File: src/rtl/matdet_pkg.sv
// Shared state encoding and step counts for the 2x2 det(A*B) sequencer.
package matdet_pkg;

    typedef enum logic [1:0] {
        IDLE = 2'd0,
        MUL  = 2'd1,
        DET  = 2'd2,
        DONE = 2'd3
    } state_t;

    localparam int MUL_STEPS = 8;
    localparam int DET_STEPS = 2;

endpackage

File: src/rtl/matdet_mac.sv
// Signed W x W multiply with add/subtract into a 2W accumulator, wrapping.
// With MATDET_OVF_FLAG_EN defined, also reports signed overflow of the add/sub.
module matdet_mac #(
    parameter int W = 7
) (
    input  logic signed [W-1:0]   i_a,
    input  logic signed [W-1:0]   i_b,
    input  logic signed [2*W-1:0] i_acc,
    input  logic                  i_sub,
`ifdef MATDET_OVF_FLAG_EN
    output logic                  o_ovf,
`endif
    output logic signed [2*W-1:0] o_sum
);

    logic signed [2*W-1:0] w_a_ext;
    logic signed [2*W-1:0] w_b_ext;
    logic signed [2*W-1:0] w_prod;

    // Widen first so the product is formed at full 2W precision.
    assign w_a_ext = {{W{i_a[W-1]}}, i_a};
    assign w_b_ext = {{W{i_b[W-1]}}, i_b};
    assign w_prod  = w_a_ext * w_b_ext;
    assign o_sum   = i_sub ? (i_acc - w_prod) : (i_acc + w_prod);

`ifdef MATDET_OVF_FLAG_EN
    // Overflow: operands effectively share a sign but the result flips it.
    assign o_ovf = (i_sub ? (i_acc[2*W-1] != w_prod[2*W-1]) : (i_acc[2*W-1] == w_prod[2*W-1]))
                   && (o_sum[2*W-1] != i_acc[2*W-1]);
`endif

endmodule

File: src/rtl/matrix_det_sequencer.sv
// Sequential det(A*B) for 2x2 signed matrices using two time-shared MACs.
// Optional overflow flag output when MATDET_OVF_FLAG_EN is defined.
module matrix_det_sequencer
    import matdet_pkg::*;
#(
    parameter int WIDTH = 7
) (
    input  logic                 clk,
    input  logic                 reset_n,
    input  logic                 clr,
    input  logic                 in_valid,
    output logic                 in_ready,
    input  logic [4*WIDTH-1:0]   matA,
    input  logic [4*WIDTH-1:0]   matB,
    output logic                 out_valid,
    input  logic                 out_ready,
    output logic [4*WIDTH-1:0]   det_out,
`ifdef MATDET_OVF_FLAG_EN
    output logic                 ovf,
`endif
    output state_t               dbg_state
);

    localparam int CW = 2 * WIDTH;
    localparam int DW = 4 * WIDTH;

    // Handshake: a job moves on an edge where in_valid && in_ready; a result
    // leaves on an edge where out_valid && out_ready. Both flags are registered.
    state_t                r_state;
    logic [2:0]            r_step;
    logic [DW-1:0]         r_a;
    logic [DW-1:0]         r_b;
    logic signed [CW-1:0]  r_c [4];
    logic signed [DW-1:0]  r_det_acc;
    logic [DW-1:0]         r_det;
    logic                  r_out_valid;
    logic                  r_in_ready;

    logic [1:0]            w_a_idx;
    logic [1:0]            w_b_idx;
    logic [1:0]            w_c_idx;
    logic signed [WIDTH-1:0] w_mul_a;
    logic signed [WIDTH-1:0] w_mul_b;
    logic signed [CW-1:0]  w_mul_acc;
    logic signed [CW-1:0]  w_c_sum;
    logic signed [CW-1:0]  w_det_a;
    logic signed [CW-1:0]  w_det_b;
    logic signed [DW-1:0]  w_det_acc;
    logic signed [DW-1:0]  w_det_sum;

    function automatic logic signed [WIDTH-1:0] elem(input logic [DW-1:0] m, input logic [1:0] idx);
        return m[(3 - int'(idx))*WIDTH +: WIDTH];
    endfunction

    // Step bits map to operands: step[2]=row of A, step[1]=col of B, step[0]=inner index.
    assign w_a_idx   = {r_step[2], r_step[0]};
    assign w_b_idx   = {r_step[0], r_step[1]};
    assign w_c_idx   = r_step[2:1];
    assign w_mul_a   = elem(r_a, w_a_idx);
    assign w_mul_b   = elem(r_b, w_b_idx);
    assign w_mul_acc = r_step[0] ? r_c[w_c_idx] : '0;

    assign w_det_a   = r_step[0] ? r_c[1] : r_c[0];
    assign w_det_b   = r_step[0] ? r_c[2] : r_c[3];
    assign w_det_acc = r_step[0] ? r_det_acc : '0;

`ifdef MATDET_OVF_FLAG_EN
    logic r_ovf_acc;
    logic r_ovf;
    logic w_c_ovf;
    logic w_det_ovf;
    assign ovf = r_ovf;
`endif

    matdet_mac #(.W(WIDTH)) u_mac_c (
        .i_a   (w_mul_a),
        .i_b   (w_mul_b),
        .i_acc (w_mul_acc),
        .i_sub (1'b0),
`ifdef MATDET_OVF_FLAG_EN
        .o_ovf (w_c_ovf),
`endif
        .o_sum (w_c_sum)
    );

    matdet_mac #(.W(CW)) u_mac_det (
        .i_a   (w_det_a),
        .i_b   (w_det_b),
        .i_acc (w_det_acc),
        .i_sub (r_step[0]),
`ifdef MATDET_OVF_FLAG_EN
        .o_ovf (w_det_ovf),
`endif
        .o_sum (w_det_sum)
    );

    always_ff @(posedge clk or negedge reset_n) begin
        if (!reset_n) begin
            r_state     <= IDLE;
            r_step      <= '0;
            r_a         <= '0;
            r_b         <= '0;
            for (int i = 0; i < 4; i++) r_c[i] <= '0;
            r_det_acc   <= '0;
            r_det       <= '0;
            r_out_valid <= 1'b0;
            r_in_ready  <= 1'b1;
`ifdef MATDET_OVF_FLAG_EN
            r_ovf_acc   <= 1'b0;
            r_ovf       <= 1'b0;
`endif
        end else if (clr) begin
            r_state     <= IDLE;
            r_step      <= '0;
            r_out_valid <= 1'b0;
            r_in_ready  <= 1'b1;
`ifdef MATDET_OVF_FLAG_EN
            r_ovf_acc   <= 1'b0;
            r_ovf       <= 1'b0;
`endif
        end else begin
            case (r_state)
                IDLE: begin
                    if (in_valid && r_in_ready) begin
                        r_a        <= matA;
                        r_b        <= matB;
                        r_step     <= '0;
                        r_state    <= MUL;
                        r_in_ready <= 1'b0;
`ifdef MATDET_OVF_FLAG_EN
                        r_ovf_acc  <= 1'b0;
                        r_ovf      <= 1'b0;
`endif
                    end
                end
                MUL: begin
                    r_c[w_c_idx] <= w_c_sum;
`ifdef MATDET_OVF_FLAG_EN
                    r_ovf_acc    <= r_ovf_acc | w_c_ovf;
`endif
                    if (r_step == 3'(MUL_STEPS - 1)) begin
                        r_step  <= '0;
                        r_state <= DET;
                    end else begin
                        r_step  <= r_step + 3'd1;
                    end
                end
                DET: begin
                    if (r_step == 3'(DET_STEPS - 1)) begin
                        r_det       <= w_det_sum;
                        r_out_valid <= 1'b1;
                        r_step      <= '0;
                        r_state     <= DONE;
`ifdef MATDET_OVF_FLAG_EN
                        r_ovf       <= r_ovf_acc | w_det_ovf;
`endif
                    end else begin
                        r_det_acc <= w_det_sum;
                        r_step    <= r_step + 3'd1;
                    end
                end
                DONE: begin
                    if (out_ready) begin
                        r_out_valid <= 1'b0;
                        r_in_ready  <= 1'b1;
                        r_state     <= IDLE;
                    end
                end
                default: r_state <= IDLE;
            endcase
        end
    end

    assign in_ready  = r_in_ready;
    assign out_valid = r_out_valid;
    assign det_out   = r_det;
    assign dbg_state = r_state;

endmodule

File: config.mk
export PLATFORM = ihp-sg13g2
export DESIGN_NAME = matrix_det_sequencer
export DESIGN_NICKNAME = d
export VERILOG_FILES = /design/src/rtl/matdet_pkg.sv /design/src/rtl/matdet_mac.sv /design/src/rtl/matrix_det_sequencer.sv
export SDC_FILE = /design/constraint.sdc
export NUM_CORES = 1
export LEC_CHECK = 0
export BUFFER_PORTS_ARGS = -buffer_cell sg13g2_buf_2
export CAP_MARGIN = 20
export CORE_MARGIN = 22
export CORE_UTILIZATION = 59
export CTS_CLUSTER_SIZE = 7
export DETAILED_ROUTE_END_ITERATION = 12
export PLACE_DENSITY = 0.79
export SYNTH_ARGS = -nofsm -noshare
export SYNTH_HDL_FRONTEND = slang
export SYNTH_SLANG_ARGS = --single-unit
export TNS_END_PERCENT = 100
File: constraint.sdc
create_clock -name clk -period 5.6 [get_ports clk]
set_input_delay 1.12 -clock clk [delete_from_list [all_inputs] [get_ports clk]]
set_output_delay 1.12 -clock clk [all_outputs]
set_load 0.01 [all_outputs]
==> qor.yml, run 1 <==
worst_setup_path:
  worstSetupPathType: "flop to flop"
  crit_required_ps: 5760
  cp_num_buf_inv: 38
  slowest_delay_ps: 260
  cp-start-kind: "flop"
  timing.rr.end: "r_det_acc[12]"
  cp-end-kind: "flop"
  cp_slowest_cell: "a221oi_1"
  ff2ff_path_depth: 58
  r2r-start: "r_step[0]"
  arrival_ps: 6470
  cp_max_fo: 8
  crit_family: "buffers and inverters"
  reg2reg_slack_ps: -710
  crit_top_cell: "buf_1"
outcome:
  outcome: "complete, but fails checks"
  violations: "max-fanout violations, negative setup slack"
sta:
  report.final.hold_viol_count: 0
  holdWs_ps: 284
  timing.final.crit_share: 1.13
  max_freq_mhz: 158
  period_minus_slack_ps: 6310
  worstMarginPinSlew_ps: 544
  rsz0062_at_grt: "yes"
  slew_headroom: 0.783
  drv_fanout: 1
  finalSetupViolations: 8
  layout_setup_ws_ps: -710
  finalSetupTns_ps: -3500
  clock_skew_ps: 14.3
  drv_slew: 0
detailed_routing:
  routed-wl-metal4_um: 9270
  wl_per_cell_um: 24.3
  vias: 26835
  wl_metal2_um: 50200
  postRouteAntennaNets: 0
  first_iter_violations: 2193
  top_layer_used: "Metal5"
  wl_um: 101000
  wl_metal3_um: 41400
  first_pass_iters: 5
  drc: 0
  viasPerCell: 6.46
logic_synthesis:
  yosysWarnings: 1
  synth.avg_cell_area_um2: 12.5
  yosysSeqAreaShare: 0.188
  netlist.area_leader.share: 0.188
  syn-cell-area_um2: 45600
  ys_top_cells_by_count: "nand2_1 (515), xnor2_1 (427), o21ai_1 (386)"
  yosysTopAreaCell: "dfrbpq_1"
  synthCells: 3641
  yosysMostFrequentCell: "nand2_1"
  synth_cell_type_count: 42
  synth_ff_type: "dfrbpq_1"
  synthesis.nets: 3702
  ys_ff_latch: 175
  yosys-top-cells-area: "dfrbpq_1 (19%), xnor2_1 (14%), nand2_1 (8.2%)"
floorplan:
  start_util: 0.595
  num_io_pins: 93
  dieWidth_um: 322
  dieArea_um2: 104000
  die_y_um: 322
  std_cell_rows: 73
  core_area_um2: 76600
  tap_cells: 0
pwr:
  switching_share: 0.445
  vdd_ir_drop_max_uv: 14000
  clkPwrFrac: 0.153
  switching_power_w: 0.00523
  power_density_nw_per_um2: 232
  p_int_w: 0.00652
  power.leakage_nw: 1950
  p_seq_frac: 0.195
  comb_power_share: 0.652
clock_network:
  cts_tree: "done"
  clk_pin_slew_worst_paths_ps: 20
  cts.htree.levels: 5
  cts_max_path_buffers: 3
  root_buffer: "buf_16"
  cts.sinks: 175
  clock_latency_ps: 300
  cts_buffers: 49
global_route:
  grt_usage: 0.121
  antenna_found_initial: 0
  grt_max_degree: 17
  grt_pass1_vias: 24650
  grt-ovfl-total: 0
  grt_pass1_wl_um: 155000
flow_run:
  maxCapViolCount: 0
placement:
  port_buffers: 92
  gp_congestion: 0.526
  dp_hpwl_um: 75800
  dp_slack_ps: -167
cells_and_area:
  final_util: 0.661
  area.growth.synth_to_final_pct: 11.1
  final_nets: 4204
  antenna_cells: 0
  drive_gt1_frac: 0.0789
hold_path:
  min_delay_path_depth: 2
  hold_end: "det_out[4]"
  min_path_type: "flop to flop"
  min_from: "det_out[4]"
## layout make-up
class / instances / area, µm²
sequential: 175 / 8570
clock buffer: 49 / 2220
fill: 3841 / 25900
inverter: 85 / 464
multi-input combinational: 2918 / 32000
timing repair buffer: 914 / 7320
clock inverter: 15 / 81.6
## placed cells by master, fill, tap and decap left out, types with 55 or more instances in the layout
cell type	synthesis	layout
nand2_1	515	512
xnor2_1	427	427
mux2_1	124	115
a22oi_1	83	83
and2_1	78	77
a21oi_1	198	189
dfrbpq_1	175	174
a221oi_1	55	55
buf_1	260	707
buf_2	108	175
inv_1	84	99
nor2_1	231	228
o21ai_1	386	386
a21o_1	107	105
nand3_1	104	104
xor2_1	137	137
nand2b_1	68	68
## kinds of logic (layout without fill, tap and decap cells)
group | count (synthesis) | in the layout | synth area share
multiplexers | 154 | 154 | 0.0736
flip-flops | 175 | 175 | 0.188
AO/OA/AOI/OAI | 838 | 838 | 0.186
AND/OR/NAND/NOR | 1362 | 1362 | 0.258
buffers and inverters | 548 | 1063 | 0.115
XOR/XNOR | 564 | 564 | 0.180
## state kept, by name (all words and copies together) (netlist names), 2 cells and up
name       flops
r_step         3
dbg_state      2
r_c           56
det_out       28
r_a           28
r_det_acc     28
r_b           28
## tightest hold or removal path: cells and delay by family, from the launching register on
family	cells	cell delay, ps
simple gates	1	40
flops	1	170
compound gates	1	40
## per-stage QoR
| step | total power, W | instance area (µm²) | cells |
|---|---|---|---|
| after detailed placement | 0.00953 | 46700 | 3933 |
| after CTS | 0.0116 | 50000 | 4084 |
| after global placement | 0.00933 | 46700 | 3933 |
| after global routing | 0.0125 | 50600 | 4156 |
| final | 0.0117 | 50600 | 4156 |
| after floorplan | 0.00832 | 45600 | 3641 |
## power by group through the flow
| stage | clock network, W | logic (W) | registers (W) |
|---|---|---|---|
| 5_1_grt | 0.00184 | 0.00837 | 0.00231 |
| 3_3_place_gp | 0 | 0.00705 | 0.00228 |
| 3_5_place_dp | 0 | 0.00724 | 0.00229 |
| 6_report | 0.00180 | 0.00766 | 0.00229 |
| 4_1_cts | 0.00179 | 0.00749 | 0.00228 |
| 2_1_floorplan | 0 | 0.00615 | 0.00218 |
## metal layers
layer   GRT usage  vias up
Metal3      0.182     1326
Metal4    0.00647       33
Metal1          -    13348
Metal5          0        -
Metal2      0.309    12128
## worst max path at each step
stage	slack, ps	start	end	cells after the start
after detailed placement	-170	r_step[0]	det_out[25]	38
after floorplan	3	r_step[0]	r_det_acc[26]	50
after global placement	50	r_step[0]	r_det_acc[26]	39
final	-710	r_step[0]	r_det_acc[12]	58
after CTS	-4	r_step[0]	det_out[27]	42
after global routing	-1030	r_step[0]	r_det_acc[12]	57
## repair_timing
action                     4_1_cts  5_1_grt
setup buffers                   87       74
pin swaps                      109       66
resized for setup               74       19
hold buffers                     0        0
setup endpoints to repair        6        8
(Power assumes the default switching activity.)
==> run 2, diff against run 1 <==
--- a/config.mk
+++ b/config.mk
@@ -13,6 +13,6 @@
 export DETAILED_ROUTE_END_ITERATION = 12
 export PLACE_DENSITY = 0.79
+export SKIP_CTS_REPAIR_TIMING = 1
 export SYNTH_ARGS = -nofsm -noshare
 export SYNTH_HDL_FRONTEND = slang
 export SYNTH_SLANG_ARGS = --single-unit
-export TNS_END_PERCENT = 100
==> constraint.sdc (replaced) <==
create_clock -name clk -period 5.6 [get_ports clk]
set_input_delay 0.84 -clock clk [delete_from_list [all_inputs] [get_ports clk]]
set_output_delay 0.84 -clock clk [all_outputs]
set_load 0.01 [all_outputs]
==> qor.yml, run 2 (same netlist as run 1, synthesis figures left out) <==
worst_setup_path:
  cp-start-kind: "flop"
  cp_max_fo: 8
  r2r-start: "r_step[0]"
  crit_top_cell: "xnor2_1"
  cp_num_buf_inv: 8
  reg2reg_slack_ps: -400
  arrival_ps: 6180
  worstSetupPathType: "flop to flop"
  crit_family: "compound AO/OA/AOI/OAI gates"
  cp-end-kind: "flop"
  cp_slowest_cell: "nand3b_1"
  slowest_delay_ps: 270
  crit_required_ps: 5780
  timing.rr.end: "det_out[26]"
  ff2ff_path_depth: 42
pwr:
  power_density_nw_per_um2: 234
  clkPwrFrac: 0.151
  power.leakage_nw: 1950
  switching_power_w: 0.00524
  p_seq_frac: 0.193
  switching_share: 0.442
  vdd_ir_drop_max_uv: 8760
  comb_power_share: 0.656
  p_int_w: 0.00663
global_route:
  antenna_found_initial: 0
  grt_max_degree: 17
  grt_pass1_wl_um: 152000
  grt-ovfl-total: 0
  grt_usage: 0.118
  grt_pass1_vias: 24482
clock_network:
  clk_pin_slew_worst_paths_ps: 20
  cts_max_path_buffers: 3
  cts_tree: "done"
  clock_latency_ps: 310
  root_buffer: "buf_16"
  cts_buffers: 49
  cts.htree.levels: 5
  cts.sinks: 175
cells_and_area:
  largest_reg_flops: 56
  final_common_cell: "buf_1"
  final_nets: 4184
  regMostFlops: "r_c"
  drive_gt1_frac: 0.0899
  antenna_cells: 0
  area.growth.synth_to_final_pct: 11.4
  final_cell_mix: "buf_1 (668), nand2_1 (507), xnor2_1 (427)"
detailed_routing:
  first_pass_iters: 5
  wl_metal3_um: 40700
  vias: 26813
  top_layer_used: "Metal5"
  wl_metal2_um: 50000
  first_iter_violations: 1870
  drc: 0
  wl_um: 99200
  wl_per_cell_um: 24.0
  postRouteAntennaNets: 0
  routed-wl-metal4_um: 8210
  viasPerCell: 6.48
floorplan:
  dieWidth_um: 322
  std_cell_rows: 73
  core_area_um2: 76600
  die_y_um: 322
  dieArea_um2: 104000
  tap_cells: 0
  num_io_pins: 93
  start_util: 0.595
sta:
  layout_setup_ws_ps: -399
  drv_slew: 0
  timing.final.crit_share: 1.07
  worstMarginPinSlew_ps: 694
  holdWs_ps: 278
  report.final.hold_viol_count: 0
  drv_fanout: 1
  max_freq_mhz: 167
  period_minus_slack_ps: 6000
  rsz0062_at_grt: "yes"
  finalSetupViolations: 6
  slew_headroom: 0.723
  finalSetupTns_ps: -1630
  clock_skew_ps: 26.9
outcome:
  violations: "max-fanout violations, negative setup slack"
  outcome: "complete, but fails checks"
placement:
  gp_congestion: 0.512
  dp_hpwl_um: 75800
  port_buffers: 92
hold_path:
  min_delay_path_depth: 2
  hold_end: "det_out[3]"
  min_from: "det_out[3]"
  min_path_type: "flop to flop"
flow_run:
  maxCapViolCount: 0
## run 2: how the worst max path moves through the flow
stage / end / slack [ps] / cells after the start / from
6_report: det_out[26] / -400 / 42 / r_step[0]
3_3_place_gp: r_det_acc[26] / 40 / 40 / r_step[0]
4_1_cts: r_det_acc[27] / -300 / 40 / r_step[0]
5_1_grt: det_out[26] / -700 / 43 / r_step[0]
2_1_floorplan: r_det_acc[26] / 3 / 50 / r_step[0]
3_5_place_dp: det_out[26] / -230 / 40 / r_step[0]
## run 2: layout make-up
cell class | instances | area, µm²
repair buffers | 894 | 7390
flip-flops and latches | 175 | 8580
inverters | 85 | 464
fillers | 3799 | 25800
clock inverters | 15 | 81.6
multi-input cells | 2918 | 32000
clock buffers | 49 | 2220
## run 2: per-layer routing
layer / vias up / GRT usage
Metal1: 13315 / -
Metal2: 12115 / 0.298
Metal3: 1339 / 0.182
Metal4: 44 / 0.00614
Metal5: - / 0
## run 2: power by group through the flow
| stage | Sequential, W | Combinational (W) | Clock [W] |
|---|---|---|---|
| CTS | 0.00229 | 0.00738 | 0.00179 |
| global route | 0.00232 | 0.00845 | 0.00184 |
| floorplan | 0.00218 | 0.00615 | 0 |
| global placement | 0.00229 | 0.00705 | 0 |
| finish | 0.00230 | 0.00778 | 0.00180 |
| detailed placement | 0.00230 | 0.00725 | 0 |
## run 2: tightest hold or removal path: cells and delay by family, from the launching register on
family / cells / cell delay, ps
flip-flops: 1 / 170
AO/OA/AOI/OAI: 1 / 40
AND/OR/NAND/NOR: 1 / 30
## run 2: metrics by stage
stage	cell area (µm²)	util	cells	setup WS (ps)	power, W
2_1_floorplan	45600	-	3641	2.59	0.00832
3_3_place_gp	46700	0.610	3923	35.5	0.00933
3_5_place_dp	46700	0.610	3923	-230	0.00955
4_1_cts	49000	0.640	3987	-297	0.0115
5_1_grt	50800	0.663	4136	-701	0.0126
6_report	50800	0.663	4136	-399	0.0119
==> run 3, diff against run 2 <==
Settings changed: CORE_UTILIZATION 59 to 65, PLACE_DENSITY 0.79 to 0.83.
Clock period 5.6 ns to 6.2 ns, I/O delays scaled along.
==> qor.yml, run 3 (same netlist as run 1, synthesis figures left out) <==
worst_setup_path:
  worstSetupEndpoint: "r_det_acc[26]"
  cp-end-kind: "flop"
  cp.depth: 40
  cp_num_buf_inv: 6
  worstSetupPathType: "flop to flop"
  cp-start-kind: "flop"
  arrival_ps: 6340
  crit_required_ps: 6470
  r2r-start: "r_step[0]"
  ff2ff_path_depth: 40
  crit_top_cell: "o21ai_1"
  cp_slowest_cell: "a221oi_1"
  reg2reg_slack_ps: 130
  cp_max_fo: 8
  timing.rr.end: "r_det_acc[26]"
  crit_family: "compound AO/OA/AOI/OAI gates"
  cp-startpoint: "r_step[0]"
  slowest_delay_ps: 270
global_route:
  grt_max_degree: 17
  antenna_found_initial: 0
  grt-ovfl-total: 0
  grt_usage: 0.128
  grt_pass1_wl_um: 150000
  grt_pass1_vias: 23387
cells_and_area:
  fillers: 3369
  drive_gt1_frac: 0.0801
  stdcell_count: 3769
  final_cell_mix: "nand2_1 (508), xnor2_1 (427), o21ai_1 (386)"
  antenna_cells: 0
  final_nets: 3817
  final_util: 0.680
  regMostFlops: "r_c"
  final_common_cell: "nand2_1"
  final_area_um2: 46900
  largest_reg_flops: 56
  area.growth.synth_to_final_pct: 2.92
clock_network:
  cts.htree.levels: 5
  cts_buffers: 49
  clock_latency_ps: 390
  cts_tree: "done"
  cts.sinks: 175
  root_buffer: "buf_8"
  clk_pin_slew_worst_paths_ps: 30
  cts_max_path_buffers: 3
outcome:
  violations: "max-fanout violations"
  outcome: "complete, but fails checks"
pwr:
  switching_share: 0.463
  comb_power_share: 0.675
  clkPwrFrac: 0.118
  switching_power_w: 0.00461
  power.leakage_nw: 1670
  vdd_ir_drop_max_uv: 13400
  power_density_nw_per_um2: 212
  p_seq_frac: 0.208
  p_int_w: 0.00534
floorplan:
  num_io_pins: 93
  core_area_um2: 69000
  start_util: 0.661
  dieWidth_um: 309
  tap_cells: 0
  dieArea_um2: 95400
  std_cell_rows: 69
  die_y_um: 309
sta:
  timing.final.crit_share: 0.979
  layout_setup_ws_ps: 131
  holdWs_ps: 284
  max_freq_mhz: 165
  worstMarginPinSlew_ps: 474
  period_minus_slack_ps: 6070
  clock_skew_ps: 16.6
  slew_headroom: 0.811
  drv_fanout: 1
  finalSetupViolations: 0
  drv_slew: 0
  report.final.hold_viol_count: 0
placement:
  gp_congestion: 0.533
  dp_hpwl_um: 76600
  port_buffers: 92
  post-place-cells: 3544
  placed_area_um2: 43700
  dp_slack_ps: -244
detailed_routing:
  drc: 0
  first_iter_violations: 2087
  vias: 26294
  first_pass_iters: 5
  postRouteAntennaNets: 0
  viasPerCell: 6.98
  wl_um: 98400
  wl_per_cell_um: 26.1
flow_run:
  maxCapViolCount: 0
hold_path:
  min_path_type: "flop to flop"
  min_from: "det_out[9]"
## run 3: cell types whose count changed in the layout (fill, tap and decap cells not counted), sizes merged
cell	previous run	this run
buf	943	576
## run 3: how the worst min path moves through the flow
| stage | to | slack [ps] | depth (start not counted) |
|---|---|---|---|
| 2_1_floorplan | r_det_acc[12] | 260 | 2 |
| 3_3_place_gp | det_out[20] | 270 | 2 |
| 3_5_place_dp | det_out[9] | 280 | 2 |
| 4_1_cts | det_out[9] | 290 | 2 |
| 5_1_grt | det_out[0] | 300 | 2 |
| 6_report | det_out[9] | 280 | 2 |
## run 3: area by class of cell
type,count,area (µm²),share of cell area
inverter,85,464,0.00990
clock buffer,49,1500,0.0321
clock inverter,15,81.6,0.00174
multi-input combinational,2918,32000,0.682
timing repair buffer,527,4300,0.0917
sequential,175,8570,0.183
## run 3: worst min-delay path: cells and delay by family (launching register included)
kind / cells / cell delay (ps)
compound gates: 1 / 40
flops: 1 / 170
simple gates: 1 / 40
## run 3: through the flow
| step | TNS (ps) | total power [W] |
|---|---|---|
| floorplan | 0 | 0.00752 |
| CTS | -680 | 0.00965 |
| global route | -1090 | 0.0106 |
| global placement | 0 | 0.00814 |
| finish | 0 | 0.00994 |
| detailed placement | -895 | 0.00840 |
## run 3: power by group through the flow
stage | Sequential, W | Combinational, W | Clock [W]
2_1_floorplan | 0.00197 | 0.00555 | 0
3_3_place_gp | 0.00205 | 0.00609 | 0
3_5_place_dp | 0.00207 | 0.00633 | 0
4_1_cts | 0.00206 | 0.00642 | 0.00117
5_1_grt | 0.00208 | 0.00728 | 0.00123
6_report | 0.00206 | 0.00671 | 0.00117
## run 3: per-layer routing
layer   track usage  wire length, µm
Metal2        0.336            49600
Metal3        0.177            37900
Metal5     0.000687              248
Metal4       0.0172            10600
